`config.mk`:
```
export PLATFORM = ihp-sg13g2
export DESIGN_NAME = lock_sequencer
export DESIGN_NICKNAME = d
export VERILOG_FILES = /design/src/rtl/lock_sequencer.sv
export SDC_FILE = /design/constraint.sdc
export NUM_CORES = 1
export LEC_CHECK = 0
export BUFFER_PORTS_ARGS = -buffer_cell sg13g2_buf_2
export CELL_PAD_IN_SITES_DETAIL_PLACEMENT = 2
export CELL_PAD_IN_SITES_GLOBAL_PLACEMENT = 2
export CORE_MARGIN = 30
export CORE_UTILIZATION = 43
export DETAILED_ROUTE_END_ITERATION = 12
export GPL_TIMING_DRIVEN = 0
export HOLD_SLACK_MARGIN = 0.05
export PLACE_DENSITY = 0.95
export SETUP_SLACK_MARGIN = 0.15
export SLEW_MARGIN = 15
export SYNTH_ARGS = -nofsm -noshare
export SYNTH_HDL_FRONTEND = slang
export SYNTH_SLANG_ARGS = --single-unit
```
`constraint.sdc`:
```
create_clock -name clk -period 2.3 [get_ports clk]
set_clock_uncertainty 0.15 [all_clocks]
set_input_delay 0.23 -clock clk [delete_from_list [all_inputs] [get_ports clk]]
set_output_delay 0.23 -clock clk [all_outputs]
set_load 0.01 [all_outputs]
```
`src/rtl/lock_sequencer.sv`:
```
// lock_sequencer: attempt controller for the digital lock.
// Arbitrates one-cycle button pulses, assembles a CODE_LEN-digit entry,
// compares it against SECRET and sequences the OPEN / failed-attempt phases.
// Optional feature macro: LOCK_LOCKOUT_EN builds the LOCKOUT phase and its
// timer; without it a mismatch always returns to IDLE and locked_out is 0.
module lock_sequencer #(
    parameter int unsigned            CODE_LEN       = 4,
    parameter logic [2*CODE_LEN-1:0]  SECRET         = 8'b00_01_10_11,
    parameter int unsigned            TIMEOUT_CYCLES = 50_000_000,
    parameter int unsigned            OPEN_CYCLES    = 30_000_000,
    parameter int unsigned            LOCKOUT_CYCLES = 100_000_000,
    parameter int unsigned            MAX_FAILS      = 3
) (
    input  logic                              clk,
    input  logic                              rst_n,
    input  logic [3:0]                        button,
    output logic                              unlocked,
    output logic                              locked_out,
    output logic                              collision,
    output logic [2:0]                        state,
    output logic [$clog2(CODE_LEN+1)-1:0]     digit_cnt,
    output logic [$clog2(MAX_FAILS+1)-1:0]    fail_cnt
);

    localparam int unsigned DCW  = $clog2(CODE_LEN + 1);
    localparam int unsigned FCW  = $clog2(MAX_FAILS + 1);
    localparam int unsigned EW   = 2 * CODE_LEN;
    // One timer is shared by the entry, open and lockout phases.
    localparam int unsigned T_AB = (TIMEOUT_CYCLES > OPEN_CYCLES) ? TIMEOUT_CYCLES : OPEN_CYCLES;
    localparam int unsigned TMAX = (T_AB > LOCKOUT_CYCLES) ? T_AB : LOCKOUT_CYCLES;
    localparam int unsigned TW   = $clog2(TMAX);

    typedef enum logic [2:0] {
        S_IDLE    = 3'd0,
        S_ENTRY   = 3'd1,
        S_CHECK   = 3'd2,
        S_OPEN    = 3'd3,
        S_LOCKOUT = 3'd4
    } state_e;

    state_e          state_q, state_d;
    logic [DCW-1:0]  digit_cnt_q, digit_cnt_d;
    logic [FCW-1:0]  fail_cnt_q, fail_cnt_d;
    logic [EW-1:0]   entry_q, entry_d;
    logic [TW-1:0]   timer_q, timer_d;
    logic            unlocked_q, unlocked_d;
    logic            collision_q, collision_d;

    logic            btn_valid;
    logic [1:0]      digit;
    logic [DCW-1:0]  cnt_inc;
    logic [FCW-1:0]  fail_inc;
    logic            timer_zero;

    // Lowest-index press wins; the saturating fail increment is shared by both builds.
    always_comb begin
        btn_valid  = |button;
        digit      = 2'd3;
        if (button[0])      digit = 2'd0;
        else if (button[1]) digit = 2'd1;
        else if (button[2]) digit = 2'd2;
        cnt_inc    = digit_cnt_q + DCW'(1);
        fail_inc   = (fail_cnt_q == FCW'(MAX_FAILS)) ? fail_cnt_q : fail_cnt_q + FCW'(1);
        timer_zero = (timer_q == '0);
    end

    // Next-state and next-output logic.
    always_comb begin
        state_d     = state_q;
        digit_cnt_d = digit_cnt_q;
        fail_cnt_d  = fail_cnt_q;
        entry_d     = entry_q;
        timer_d     = timer_q;
        collision_d = |(button & (button - 4'd1));

        case (state_q)
            S_IDLE, S_ENTRY: begin
                if (btn_valid) begin
                    // digit_cnt is 0 in IDLE, so the same increment serves both states
                    entry_d     = EW'({entry_q, digit});
                    digit_cnt_d = cnt_inc;
                    timer_d     = TW'(TIMEOUT_CYCLES - 1);
                    state_d     = (cnt_inc == DCW'(CODE_LEN)) ? S_CHECK : S_ENTRY;
                end else if (state_q == S_ENTRY) begin
                    if (timer_zero) begin
                        // idle timeout abandons the attempt without counting a failure
                        state_d     = S_IDLE;
                        digit_cnt_d = '0;
                    end else begin
                        timer_d = timer_q - TW'(1);
                    end
                end
            end
            S_CHECK: begin
                digit_cnt_d = '0;
                if (entry_q == SECRET) begin
                    state_d    = S_OPEN;
                    fail_cnt_d = '0;
                    timer_d    = TW'(OPEN_CYCLES - 1);
                end else begin
                    fail_cnt_d = fail_inc;
`ifdef LOCK_LOCKOUT_EN
                    if (fail_inc == FCW'(MAX_FAILS)) begin
                        state_d = S_LOCKOUT;
                        timer_d = TW'(LOCKOUT_CYCLES - 1);
                    end else begin
                        state_d = S_IDLE;
                    end
`else
                    state_d = S_IDLE;
`endif
                end
            end
            S_OPEN: begin
                if (timer_zero) state_d = S_IDLE;
                else            timer_d = timer_q - TW'(1);
            end
`ifdef LOCK_LOCKOUT_EN
            S_LOCKOUT: begin
                if (timer_zero) begin
                    state_d    = S_IDLE;
                    fail_cnt_d = '0;
                end else begin
                    timer_d = timer_q - TW'(1);
                end
            end
`endif
            default: state_d = S_IDLE;
        endcase

        unlocked_d = (state_d == S_OPEN);
    end

    // State, counters, entry shift register and timer.
    always_ff @(posedge clk or negedge rst_n) begin
        if (!rst_n) begin
            state_q     <= S_IDLE;
            digit_cnt_q <= '0;
            fail_cnt_q  <= '0;
            entry_q     <= '0;
            timer_q     <= '0;
            unlocked_q  <= 1'b0;
            collision_q <= 1'b0;
        end else begin
            state_q     <= state_d;
            digit_cnt_q <= digit_cnt_d;
            fail_cnt_q  <= fail_cnt_d;
            entry_q     <= entry_d;
            timer_q     <= timer_d;
            unlocked_q  <= unlocked_d;
            collision_q <= collision_d;
        end
    end

`ifdef LOCK_LOCKOUT_EN
    logic locked_out_q;

    // Lockout indicator tracks the LOCKOUT state one-for-one.
    always_ff @(posedge clk or negedge rst_n) begin
        if (!rst_n) locked_out_q <= 1'b0;
        else        locked_out_q <= (state_d == S_LOCKOUT);
    end

    assign locked_out = locked_out_q;
`else
    assign locked_out = 1'b0;
`endif

    assign state     = state_q;
    assign digit_cnt = digit_cnt_q;
    assign fail_cnt  = fail_cnt_q;
    assign unlocked  = unlocked_q;
    assign collision = collision_q;

endmodule

```
# Word level (Yosys, flattened, before mapping)
# Cells that the tools add are included.
# totals
reg_bits,45
in_bits,6
out_inout_bits,11
word_cells,54
# classes
addsub,4
eq_ne,11
muxes,20
bitwise_logic,1
n_reduce_logical,11
# op_table
op,n
27-bit two-way mux,4
27-bit one-hot mux with 3 select lines,1
27-bit zero test,1
"27-bit by 1-bit subtractor with 27-bit output, second input constant",1
3-bit two-way mux,6
2-bit two-way mux,6
"3-bit by 2-bit == test with 1-bit output, second input constant",3
3-bit one-hot mux with 3 select lines,1
"8-bit by 5-bit == test with 1-bit output, second input constant",1
4-bit OR reduction,2
"3-bit != test, second input constant",2
3-bit one-hot mux with 2 select lines,1
3-bit AND reduction,2
4-bit bitwise AND,1
2-bit AND reduction,2
"4-bit by 1-bit subtractor with 4-bit output, second input constant",1
"3-bit by 1-bit adder with 3-bit output, second input constant",1
"3-bit by 1-bit == test with 1-bit output, second input constant",1
"3-bit == test, second input constant",1
3-bit zero test,1
3-bit nonzero test,1
"2-bit by 1-bit adder with 2-bit output, second input constant",1
"2-bit == test, second input constant",1
"2-bit by 1-bit != test with 1-bit output, second input constant",1
other kinds (4),4

# Logic depth before layout (Yosys ltp)
# Gate-level depths: netlist of the first run.
# logic_depth
depth_word,6
mapped_depth,8

# Worst setup path before layout of the first run
# No wires, ideal clock.
# synth_path
path_type,reg2reg
start,reg timer_q[2]
end,reg timer_q[25]
arrival_ps,1194
t_required_ps,2013
path_slack_ps,820
stages_incl_launch_ff,7
n_path_buf,1
period_less_slack_ps,1480
path_cell_list,dfrbpq_1 > or4_1 > buf_4 > nor4_2 > and4_2 > a21o_1 > nand4_1
# synth_between
elab_chain_cells,5
word_cells_on_any_way,6
cone_classes,1 x add/sub; 4 x mux; 1 x reduce/logical
# synth_lines
item,line,source
"start, declared",45,"logic [TW-1:0] timer_q, timer_d;"
"start signal, assigned",149,timer_q <= timer_d;
27-bit by 1-bit subtractor with 27-bit output / 27-bit zero test (equally long branches),"90, 116, 64",
27-bit two-way mux (*),"85, 115",
27-bit two-way mux,84,end else if (state_q == S_ENTRY) begin
27-bit two-way mux,78,if (btn_valid) begin
27-bit one-hot mux with 3 select lines (*),76,case (state_q)
# Every way passes the cells marked *; elsewhere a longest branch is shown, timed or not. The select of a mux whose other input is x is not followed.
# A chain may end at the register's enable or synchronous reset.

# Final worst setup path of the first run
# layout_path
start,in button[1]
end,reg timer_q[6]
# layout_between
elab_chain_cells,3
word_cells_on_any_way,5
cone_classes,1 x eq/ne; 2 x mux; 2 x reduce/logical
# layout_lines
item,line,source
"start, declared",16,"input logic [3:0] button,"
4-bit OR reduction (*),57,btn_valid = |button;
3-bit != test (no source line) / 27-bit two-way mux (equally long branches),--,
3-bit AND reduction (no source line) / 27-bit one-hot mux with 3 select lines (equally long branches),--,
# Every way passes the cells marked *; elsewhere a longest branch is shown, timed or not.

==> flow_summary.toml, run 1 <==
[routing]
drc = 0
wl_per_cell_um = 39.17
drtIter0Drc = 223
drt_first_pass_iters = 4
drt-vias-per-instance = 7.599
vias = 2462
wl_um = 12690
dr.max_layer_used = "Metal4"
wl_metal2_um = 7255
wl_metal3_um = 5002
final_antenna_net_count = 0
wl_metal4_um = 432

[timing]
final_max_slew_viol_count = 0
fin_crit_sh = 0.8885
fin_tns_setup_ns = 0
tightest_slew_ns = 0.5914
drv_fanout = 0
fin_crit_ns = 2.044
fmax_mhz = 489.3
hold_viol = 0
setup_viol = 0
grt_setup_unrepaired = "no"
holdWs_ns = 0.1226
final.setup.worst_slack_ns = 0.2565
slew_headroom = 0.7641

[cells_and_area]
diodes = 0
fill_cells = 647
fin_nets = 328
multi_input_area_um2 = 1981
instances_no_fill = 324
drive_above_1_share = 0.08642
area_growth_pct = 10.45
register_area_um2 = 2156

[cts]
clkSinkCount = 44
clk_latency_ns = 0.25
root_buffer = "buf_4"
ctsResizeCount = 0
cts_tree = "built"
cts_buffers = 9
clkTransAtPathRegs_ns = 0.05
h-tree-depth = 3
clk_path_buf_depth = 2

[global_route]
grt_usage = 0.06615
grt_max_degree = 9
gr-total-overflow = 0
grt_pass1_wl_um = 19350
grt_pass1_vias = 2611
antenna_found_initial = 0

[placed_design]
port-buffer-count = 14
dp_hpwl_um = 8105
gp_congestion = 0.4783
placed_cells = 309
pre_cts_ws_ns = 0.4088

[critical_path]
cp-start-kind = "primary input"
cpLargestDelayFamily = "buffers and inverters"
end_kind = "flop"
critPathArrivalTime_ns = 2.01
crit_slowest_cell = "nor4_1"
cp_slowest_stage_delay_ns = 0.38
path_cells = "dlygate4sd3_1, buf_2, nor4_1, o21ai_1, buf_1, buf_1, o21ai_1, a22oi_1"
critPathBufInv = 4
cp_max_fo = 8
worstPathRequired_ns = 2.26
critPathKind = "in2reg"

[floorplan]
rows = 26
fp.dieH_um = 160.9
taps = 0
io_pins = 17
dieArea_um2 = 25880
die_w_um = 160.9
core-area_um2 = 9859
start_util = 0.4437

[logic_synthesis]
ys_seq_area_frac = 0.4928
yosys-top-cells-area = "dfrbpq_1 (49%), o21ai_1 (7.3%), a21oi_1 (3.7%)"
syn_avg_cell_area_um2 = 15.91
yosysWarningCount = 1
synth_seq_cells = 44
yosys-top-cells-count = "dfrbpq_1 (44), o21ai_1 (35), nand2_1 (22), a21oi_1 (18), inv_1 (17)"
synth_area_um2 = 4375
synth_top_area_cell = "dfrbpq_1"
synth_top_cell_area_share = 0.4928
synthCells = 275
yosysUniqueCellTypes = 27
yosysMostFrequentCell = "dfrbpq_1"
ys.flop_type = "dfrbpq_1"

[power]
vdd_drop_max_v = 0.002888
power_frac_comb = 0.028
intPower_mw = 1.145
power_leakage_nw = 324.9
seqPwrFrac = 0.716
pwr_density_cell_nw_per_um2 = 284.9
p_sw_frac = 0.1677
clockPowerShare = 0.256
power.total_mw = 1.376
switchingPower_mw = 0.2309

[run_status]
status = "finished, final reports clean"

[worst_hold_path]
hold_path.class = "in2reg"

[run]
maxCapViolations = 0
-- layout make-up --
class	instances	area share
tie	2	0.003004
clock inverter	4	0.004506
buffer	16	0.02854
clock buffer	9	0.02704
inverter	17	0.01915
timing repair buffer	35	0.06158
sequential	44	0.4461
multi-input combinational	197	0.4101
-- power by group through the flow --
stage	Clock, mW	Combinational [mW]	Sequential (mW)
detailed placement	0	0.0337	0.998
global placement	0	0.0289	0.998
floorplan	0	0.00925	0.999
global route	0.377	0.0420	0.985
CTS	0.349	0.0374	0.986
finish	0.352	0.0387	0.986
-- through the flow --
stage / util / cell area [um^2]
global route: 0.4901 / 4832
CTS: 0.4901 / 4832
finish: 0.4901 / 4832
global placement: 0.4573 / 4509
detailed placement: 0.4713 / 4647
floorplan: - / 4382
-- what timing repair did --
action	in CTS	in global routing
hold buffers	2	0
setup buffers	0	0
endpoints found under the hold margin	1	0
-- metal layers --
| layer | vias up | track usage |
|---|---|---|
| Metal1 | 1136 | - |
| Metal2 | 1243 | 0.1817 |
| Metal3 | 83 | 0.09310 |
| Metal4 | 0 | 0 |
| Metal5 | - | 0 |
-- worst min-delay path: stages --
cell and delay (ns):
buf_2 0.09, or2_1 0.09, a22oi_1 0.07
-- sequential cells by signal (all words and copies together) (netlist names) --
signal	count
digit_cnt	3
unlocked	1
collision	1
entry_q	8
fail_cnt	2
timer_q	27
state	2
-- worst paths after layout --
| path | from | cells after the start | slack, ns | end |
|---|---|---|---|---|
| min in group asynchronous | rst_n | 3 | 0.33 | entry_q[3] |
| min | button[0] | 3 | 0.12 | entry_q[1] |
| max reg2reg | timer_q[7] | 9 | 0.34 | digit_cnt[1] |
| min reg2reg | fail_cnt[1] | 2 | 0.17 | fail_cnt[1] |
| max | button[1] | 8 | 0.26 | timer_q[6] |
| max in group asynchronous | rst_n | 4 | 1.27 | fail_cnt[1] |
-- cell families after synthesis --
family                 after synthesis  synth area share
and+or+nand+nor                    111            0.2402
AOI/OAI and AO/OA                   78            0.1795
DFF                                 44            0.4928
buffers and inverters               33           0.05268
muxes                                8           0.03318
other                                1          0.001659
-- layout by cell type (no fill, tap or decap), drive strengths merged, types with 5 or more instances in the layout --
master,netlist,final
or2,5,5
inv,17,21
o21ai,35,35
nor2,14,14
a22oi,11,11
a21o,10,10
nand3,16,16
dfrbpq,44,44
nor4,9,9
nor3,14,14
a21oi,18,18
buf,16,58
nand4,8,8
nand2,22,22
or4,6,6
mux2,8,8
Note: power is estimated with default switching activity, not from simulation.
==> run 2: changes to the inputs <==
- ABC_AREA: unset -> 1
- CORE_UTILIZATION: 43 -> 42
==> run 2 against run 1 <==
Compared with the run above: synthesized cell count up 6.2%; sequential cell count unchanged; critical endpoint is now timer_q[25]; sequential share of layout area up 1.1 points; worst setup slack better by 0.026 ns; combinational power rose to 3.6 times the previous value; global-route usage down 1.5 points.
==> flow_summary.toml, run 2 <==
[run_status]
status = "finished, final reports clean"

[timing]
drv_fanout = 0
setup_viol = 0
slew_headroom = 0.8433
holdWs_ns = 0.08606
fin_crit_ns = 2.018
grt_setup_unrepaired = "no"
tightest_slew_ns = 0.3930
final.setup.worst_slack_ns = 0.2823
fin_crit_sh = 0.8773
fmax_mhz = 495.6
hold_viol = 0
fin_tns_setup_ns = 0
final_max_slew_viol_count = 0

[floorplan]
dieArea_um2 = 25720
io_pins = 17
fp.dieH_um = 160.4
rows = 26
start_util = 0.4312
taps = 0
die_w_um = 160.4
core-area_um2 = 9812

[logic_synthesis]
yosys-top-cells-area = "dfrbpq_1 (51%), nand2_1 (8.6%), o21ai_1 (6.0%)"
synthCells = 292
ys_seq_area_frac = 0.5095
yosys-top-cells-count = "nand2_1 (50), dfrbpq_1 (44), inv_1 (43), o21ai_1 (28), nor2_1 (26)"
synth-xor-area-share = 0.04117
ys.flop_type = "dfrbpq_1"
yosysMostFrequentCell = "nand2_1"
synth_comb_area_leader = "simple AND/OR/NAND/NOR gates"
yosysUniqueCellTypes = 25
synth_seq_cells = 44
synth_top_area_cell = "dfrbpq_1"
synthSimpleGateAreaFrac = 0.2350
synth_top_cell_area_share = 0.5095
synth_compound_area_frac = 0.1376
syn_avg_cell_area_um2 = 14.49
yosysWarningCount = 1
synth_area_um2 = 4231
synthMuxAreaShare = 0.004288

[global_route]
antenna_found_initial = 0
grt_usage = 0.05117
grt_util_metal4 = 0
grtUsagemetal2 = 0.1363
grt_pass1_wl_um = 15140
gr-total-overflow = 0
grt_pass1_vias = 2255
grtUsagemetal3 = 0.07531
grt_max_degree = 9
top_usage_layer = "Metal2"

[critical_path]
critPathArrivalTime_ns = 1.96
crit_slowest_cell = "dlygate4sd3_1"
end_kind = "flop"
critPathBufInv = 6
r2r_cells = 8
path_cells = "dlygate4sd3_1, buf_2, inv_1, nand2_1, nor3_1, nor2_1, inv_1, buf_1, buf_2, a21oi_1, o21ai_1"
timing.rr.start = "timer_q[0]"
cp-start-kind = "primary input"
critical_path.endpoint = "timer_q[25]"
ff2ff_setup_slack_ns = 0.29
cpLargestDelayFamily = "buffers and inverters"
critPathKind = "in2reg"
crit_start = "button[3]"
cp_slowest_stage_delay_ns = 0.36
cp_max_fo = 8
worstPathRequired_ns = 2.24
r2r_end = "timer_q[25]"
cp.depth = 11

[cells_and_area]
diodes = 0
largest_reg_flops = 27
area_growth_pct = 11.49
fin_nets = 350
regMostFlops = "timer_q"
drive_above_1_share = 0.08671
stdcell_area_um2 = 4717
final_cell_mix = "nand2_1 (50), inv_1 (47), dfrbpq_1 (44)"
layout_commonest_cell = "nand2_1"
register_area_um2 = 2156
fill_cells = 661
instances_no_fill = 346
multi_input_area_um2 = 1769
final_core_util = 0.4808

[placed_design]
gp_congestion = 0.4701
pre_cts_ws_ns = 0.02363
port-buffer-count = 14
dp_hpwl_um = 6851
dpl_cell_area_um2 = 4460
placed_cells = 320

[run]
maxCapViolations = 0

[cts]
cts_tree = "built"
clk_latency_ns = 0.23
cts_buffers = 9
clk_path_buf_depth = 2
h-tree-depth = 3
clkSinkCount = 44
clkTransAtPathRegs_ns = 0.05
root_buffer = "buf_4"

[routing]
wl_um = 9862
wl_metal3_um = 3945
drt_first_pass_iters = 4
drt-vias-per-instance = 6.344
drc = 0
final_antenna_net_count = 0
drtIter0Drc = 143
wl_metal4_um = 146
wl_metal2_um = 5770
wl_per_cell_um = 28.50
vias = 2195

[power]
power.total_mw = 1.561
seqPwrFrac = 0.701
pwr_density_cell_nw_per_um2 = 330.9
vdd_drop_max_v = 0.005046
p_sw_frac = 0.1867
switchingPower_mw = 0.2913
intPower_mw = 1.269
clockPowerShare = 0.209
power_leakage_nw = 329.6
power_frac_comb = 0.090

[worst_hold_path]
hold_path.class = "in2reg"
[run 2: power by group through the flow]
stage	Combinational (mW)	Sequential [mW]	Clock (mW)
after floorplan	0.0924	1.10	0
after global placement	0.117	1.10	0
after detailed placement	0.133	1.11	0
after CTS	0.135	1.09	0.336
after global routing	0.158	1.10	0.368
final	0.140	1.09	0.327
[run 2: what timing repair did]
| item | CTS | global route |
|---|---|---|
| resized for setup | 0 | 1 |
| setup endpoints to repair | 8 | 9 |
| hold buffers | 1 | 0 |
| pin swaps | 1 | 4 |
| hold endpoints to repair | 1 | 0 |
| setup buffers | 1 | 11 |
[run 2: worst min path at each step]
stage                      from           to  slack (ns)  cells after the start
CTS                   button[0]   entry_q[0]        0.05                      4
finish                button[1]    collision        0.09                      3
detailed placement  timer_q[26]  timer_q[26]        0.11                      2
floorplan           timer_q[26]  timer_q[26]         0.1                      2
global placement    timer_q[26]  timer_q[26]        0.10                      2
global route          button[1]    collision        0.07                      3
[run 2: cell families (layout without fill, tap and decap cells)]
| logic type | count (synthesis) | after routing |
|---|---|---|
| AND/OR/NAND/NOR | 121 | 121 |
| AO/OA/AOI/OAI | 62 | 62 |
| XOR/XNOR | 12 | 12 |
| flip-flops | 44 | 44 |
| other | 1 | 2 |
| multiplexers | 1 | 1 |
| buffers and inverters | 51 | 104 |
[run 2: final cells by class]
class | instances | area share
tie cells | 2 | 0.003077
inverters | 43 | 0.04962
clock inverters | 4 | 0.004615
repair buffers | 40 | 0.06923
plain buffers | 8 | 0.01385
clock buffers | 9 | 0.02769
flip-flops and latches | 44 | 0.4569
multi-input cells | 196 | 0.3750
[run 2: worst register-to-register path, stage by stage, from the launching register on]
cell and delay [ns]:
dfrbpq_1 0.20, nor2_2 0.14, nand3_1 0.17, nor3_1 0.24, nand3_1 0.20, nor3_1 0.22
nand3_1 0.25, xor2_1 0.16, o21ai_1 0.13
[run 2: layer usage]
metal   vias to the layer above  share of wire
Metal2                     1074           0.59
Metal4                        0          0.015
Metal3                       30           0.40
Metal5                        -              0
Metal1                     1091              -
==> run 3: changes to the inputs <==
- BUFFER_PORTS_ARGS: -buffer_cell sg13g2_buf_2 -> unset
- CORE_UTILIZATION: 42 -> 43
- DONT_BUFFER_PORTS: unset -> 1
==> run 3 against run 2 <==
Compared with the run above: via count is 0.59% higher; combinational power hardly changed; maximum frequency is 2.6% lower; clock power is 3% higher; critical path depth unchanged; sequential power barely moved; non-clock buffer count shrank 10; hold slack improved by 0.059 ns; final cell count down 2.9%; global-route usage about the same; first-iteration DRC count grew 4.2%; register-to-register slack got worse by 0.06 ns; highest routed layer unchanged.
==> flow_summary.toml, run 3 (synthesis gave the netlist of run 2 again) <==
[critical_path]
crit_start = "timer_q[0]"
end_kind = "flop"
cp_max_fo = 8
critPathArrivalTime_ns = 2.03
cp-start-kind = "flop"
worstPathRequired_ns = 2.26
critPathKind = "reg2reg"
timing.rr.start = "timer_q[0]"

[global_route]
gr-total-overflow = 0
grt_max_degree = 45
grt_pass1_wl_um = 15100
grt_pass1_vias = 2246
antenna_found_initial = 0
grt_usage = 0.05142

[timing]
hold_viol = 0
slew_headroom = 0.8549
drv_fanout = 0
final.setup.worst_slack_ns = 0.2279
setup_viol = 0
fin_crit_ns = 2.072
holdWs_ns = 0.1447
fmax_mhz = 482.6
tightest_slew_ns = 0.3639
grt_setup_unrepaired = "no"
final_max_slew_viol_count = 0
fin_tns_setup_ns = 0
fin_crit_sh = 0.9009

[cts]
clk_latency_ns = 0.24
root_buffer = "buf_4"
h-tree-depth = 3
cts_tree = "built"
clkSinkCount = 44
clkTransAtPathRegs_ns = 0.05
clk_path_buf_depth = 2
cts_buffers = 9

[power]
pwr_density_cell_nw_per_um2 = 336.6
intPower_mw = 1.271
seqPwrFrac = 0.695
power_frac_comb = 0.090
p_sw_frac = 0.1918
switchingPower_mw = 0.3017
power_leakage_nw = 325.9
vdd_drop_max_v = 0.002265
clockPowerShare = 0.215

[floorplan]
core-area_um2 = 9718
fp.dieH_um = 159.2
taps = 0
die_w_um = 159.2
start_util = 0.4354
rows = 26
io_pins = 17
dieArea_um2 = 25340

[cells_and_area]
fill_cells = 660
drive_above_1_share = 0.05655
diodes = 0
layout_commonest_cell = "nand2_1"
final_cell_mix = "nand2_1 (49), inv_1 (47), dfrbpq_1 (44)"
area_growth_pct = 10.46
largest_reg_flops = 27
stdcell_area_um2 = 4674
register_area_um2 = 2156
multi_input_area_um2 = 1776
fin_nets = 340
regMostFlops = "timer_q"

[routing]
drc = 0
final_antenna_net_count = 0
wl_metal3_um = 4189
drt-vias-per-instance = 6.571
vias = 2208
drtIter0Drc = 149
wl_metal4_um = 307
wl_metal2_um = 6283
wl_um = 10780
drt_first_pass_iters = 4
wl_per_cell_um = 32.08

[run]
maxCapViolations = 0

[placed_design]
dp_hpwl_um = 6597
dpl_cell_area_um2 = 4282
pre_cts_ws_ns = -0.01059
gp_congestion = 0.4704
port-buffer-count = 0

[worst_hold_path]
hold_path.class = "reg2reg"
hp-start = "timer_q[26]"

[run_status]
status = "finished, final reports clean"
run 3: cell types whose count changed in the layout (fill, tap and decap cells not counted):
| cell | before | now |
|---|---|---|
| buf_1 | 31 | 29 |
| buf_2 | 15 | 2 |
| dlygate4sd3_1 | 1 | 6 |
| nand2_1 | 50 | 49 |
| nand2_2 | 1 | 2 |
| nor2_1 | 26 | 25 |
| nor2_2 | 1 | 2 |
run 3: worst paths after layout:
check	endpoint	slack [ns]	cells past startpoint
max in group asynchronous	fail_cnt[1]	0.89	4
setup reg to reg	timer_q[5]	0.23	11
hold reg to reg	timer_q[26]	0.14	2
hold / removal	timer_q[26]	0.14	2
setup / recovery	timer_q[5]	0.23	11
min in group asynchronous	timer_q[25]	0.54	2
run 3: timing repair:
| item | in CTS | in global routing |
|---|---|---|
| hold buffers | 6 | 0 |
| endpoints found under the hold margin | 47 | 0 |
| pin swaps | 1 | 3 |
| setup buffers | 1 | 10 |
| setup endpoints to repair | 8 | 17 |
| resized for setup | 0 | 3 |
run 3: power groups by stage:
stage / clock network [mW] / registers, mW / logic [mW]
after floorplan: 0 / 1.10 / 0.0924
after global placement: 0 / 1.10 / 0.103
after detailed placement: 0 / 1.11 / 0.113
after CTS: 0.336 / 1.09 / 0.132
after global routing: 0.365 / 1.10 / 0.157
final: 0.338 / 1.09 / 0.141
run 3: metrics by stage:
stage | total power, mW | instances | utilization
6_report | 1.573 | 336 | 0.4810
5_1_grt | 1.620 | 336 | 0.4810
4_1_cts | 1.563 | 319 | 0.4671
3_5_place_dp | 1.219 | 299 | 0.4406
3_3_place_gp | 1.205 | 293 | 0.4361
2_1_floorplan | 1.190 | 293 | -
run 3: final cells by class:
type                            instances  area share
Sequential cell                        44      0.4612
Buffer                                  8     0.01398
Clock buffer                            9     0.02795
Clock inverter                          4    0.004658
Tie cell                                2    0.003106
Multi-Input combinational cell        196      0.3800
Inverter                               43     0.05008
Timing Repair Buffer                   30     0.05901
run 3: worst max-delay path, stage by stage (launching register included):
cell      delay (ns)
dfrbpq_1        0.20
nor2_2          0.13
nand4_1         0.25
nor3_2          0.22
nand4_1         0.15
buf_2           0.12
nor3_2          0.14
nand2_2         0.15
buf_4           0.13
buf_1           0.17
nand2_1         0.08
a22oi_1         0.05
run 3: metal layers:
layer   up-vias  share of wire  global-route usage
Metal4        0          0.028                   0
Metal3       39           0.39             0.07221
Metal2     1086           0.58              0.1415
Metal1     1083              -                   -
Metal5        -              0                   0
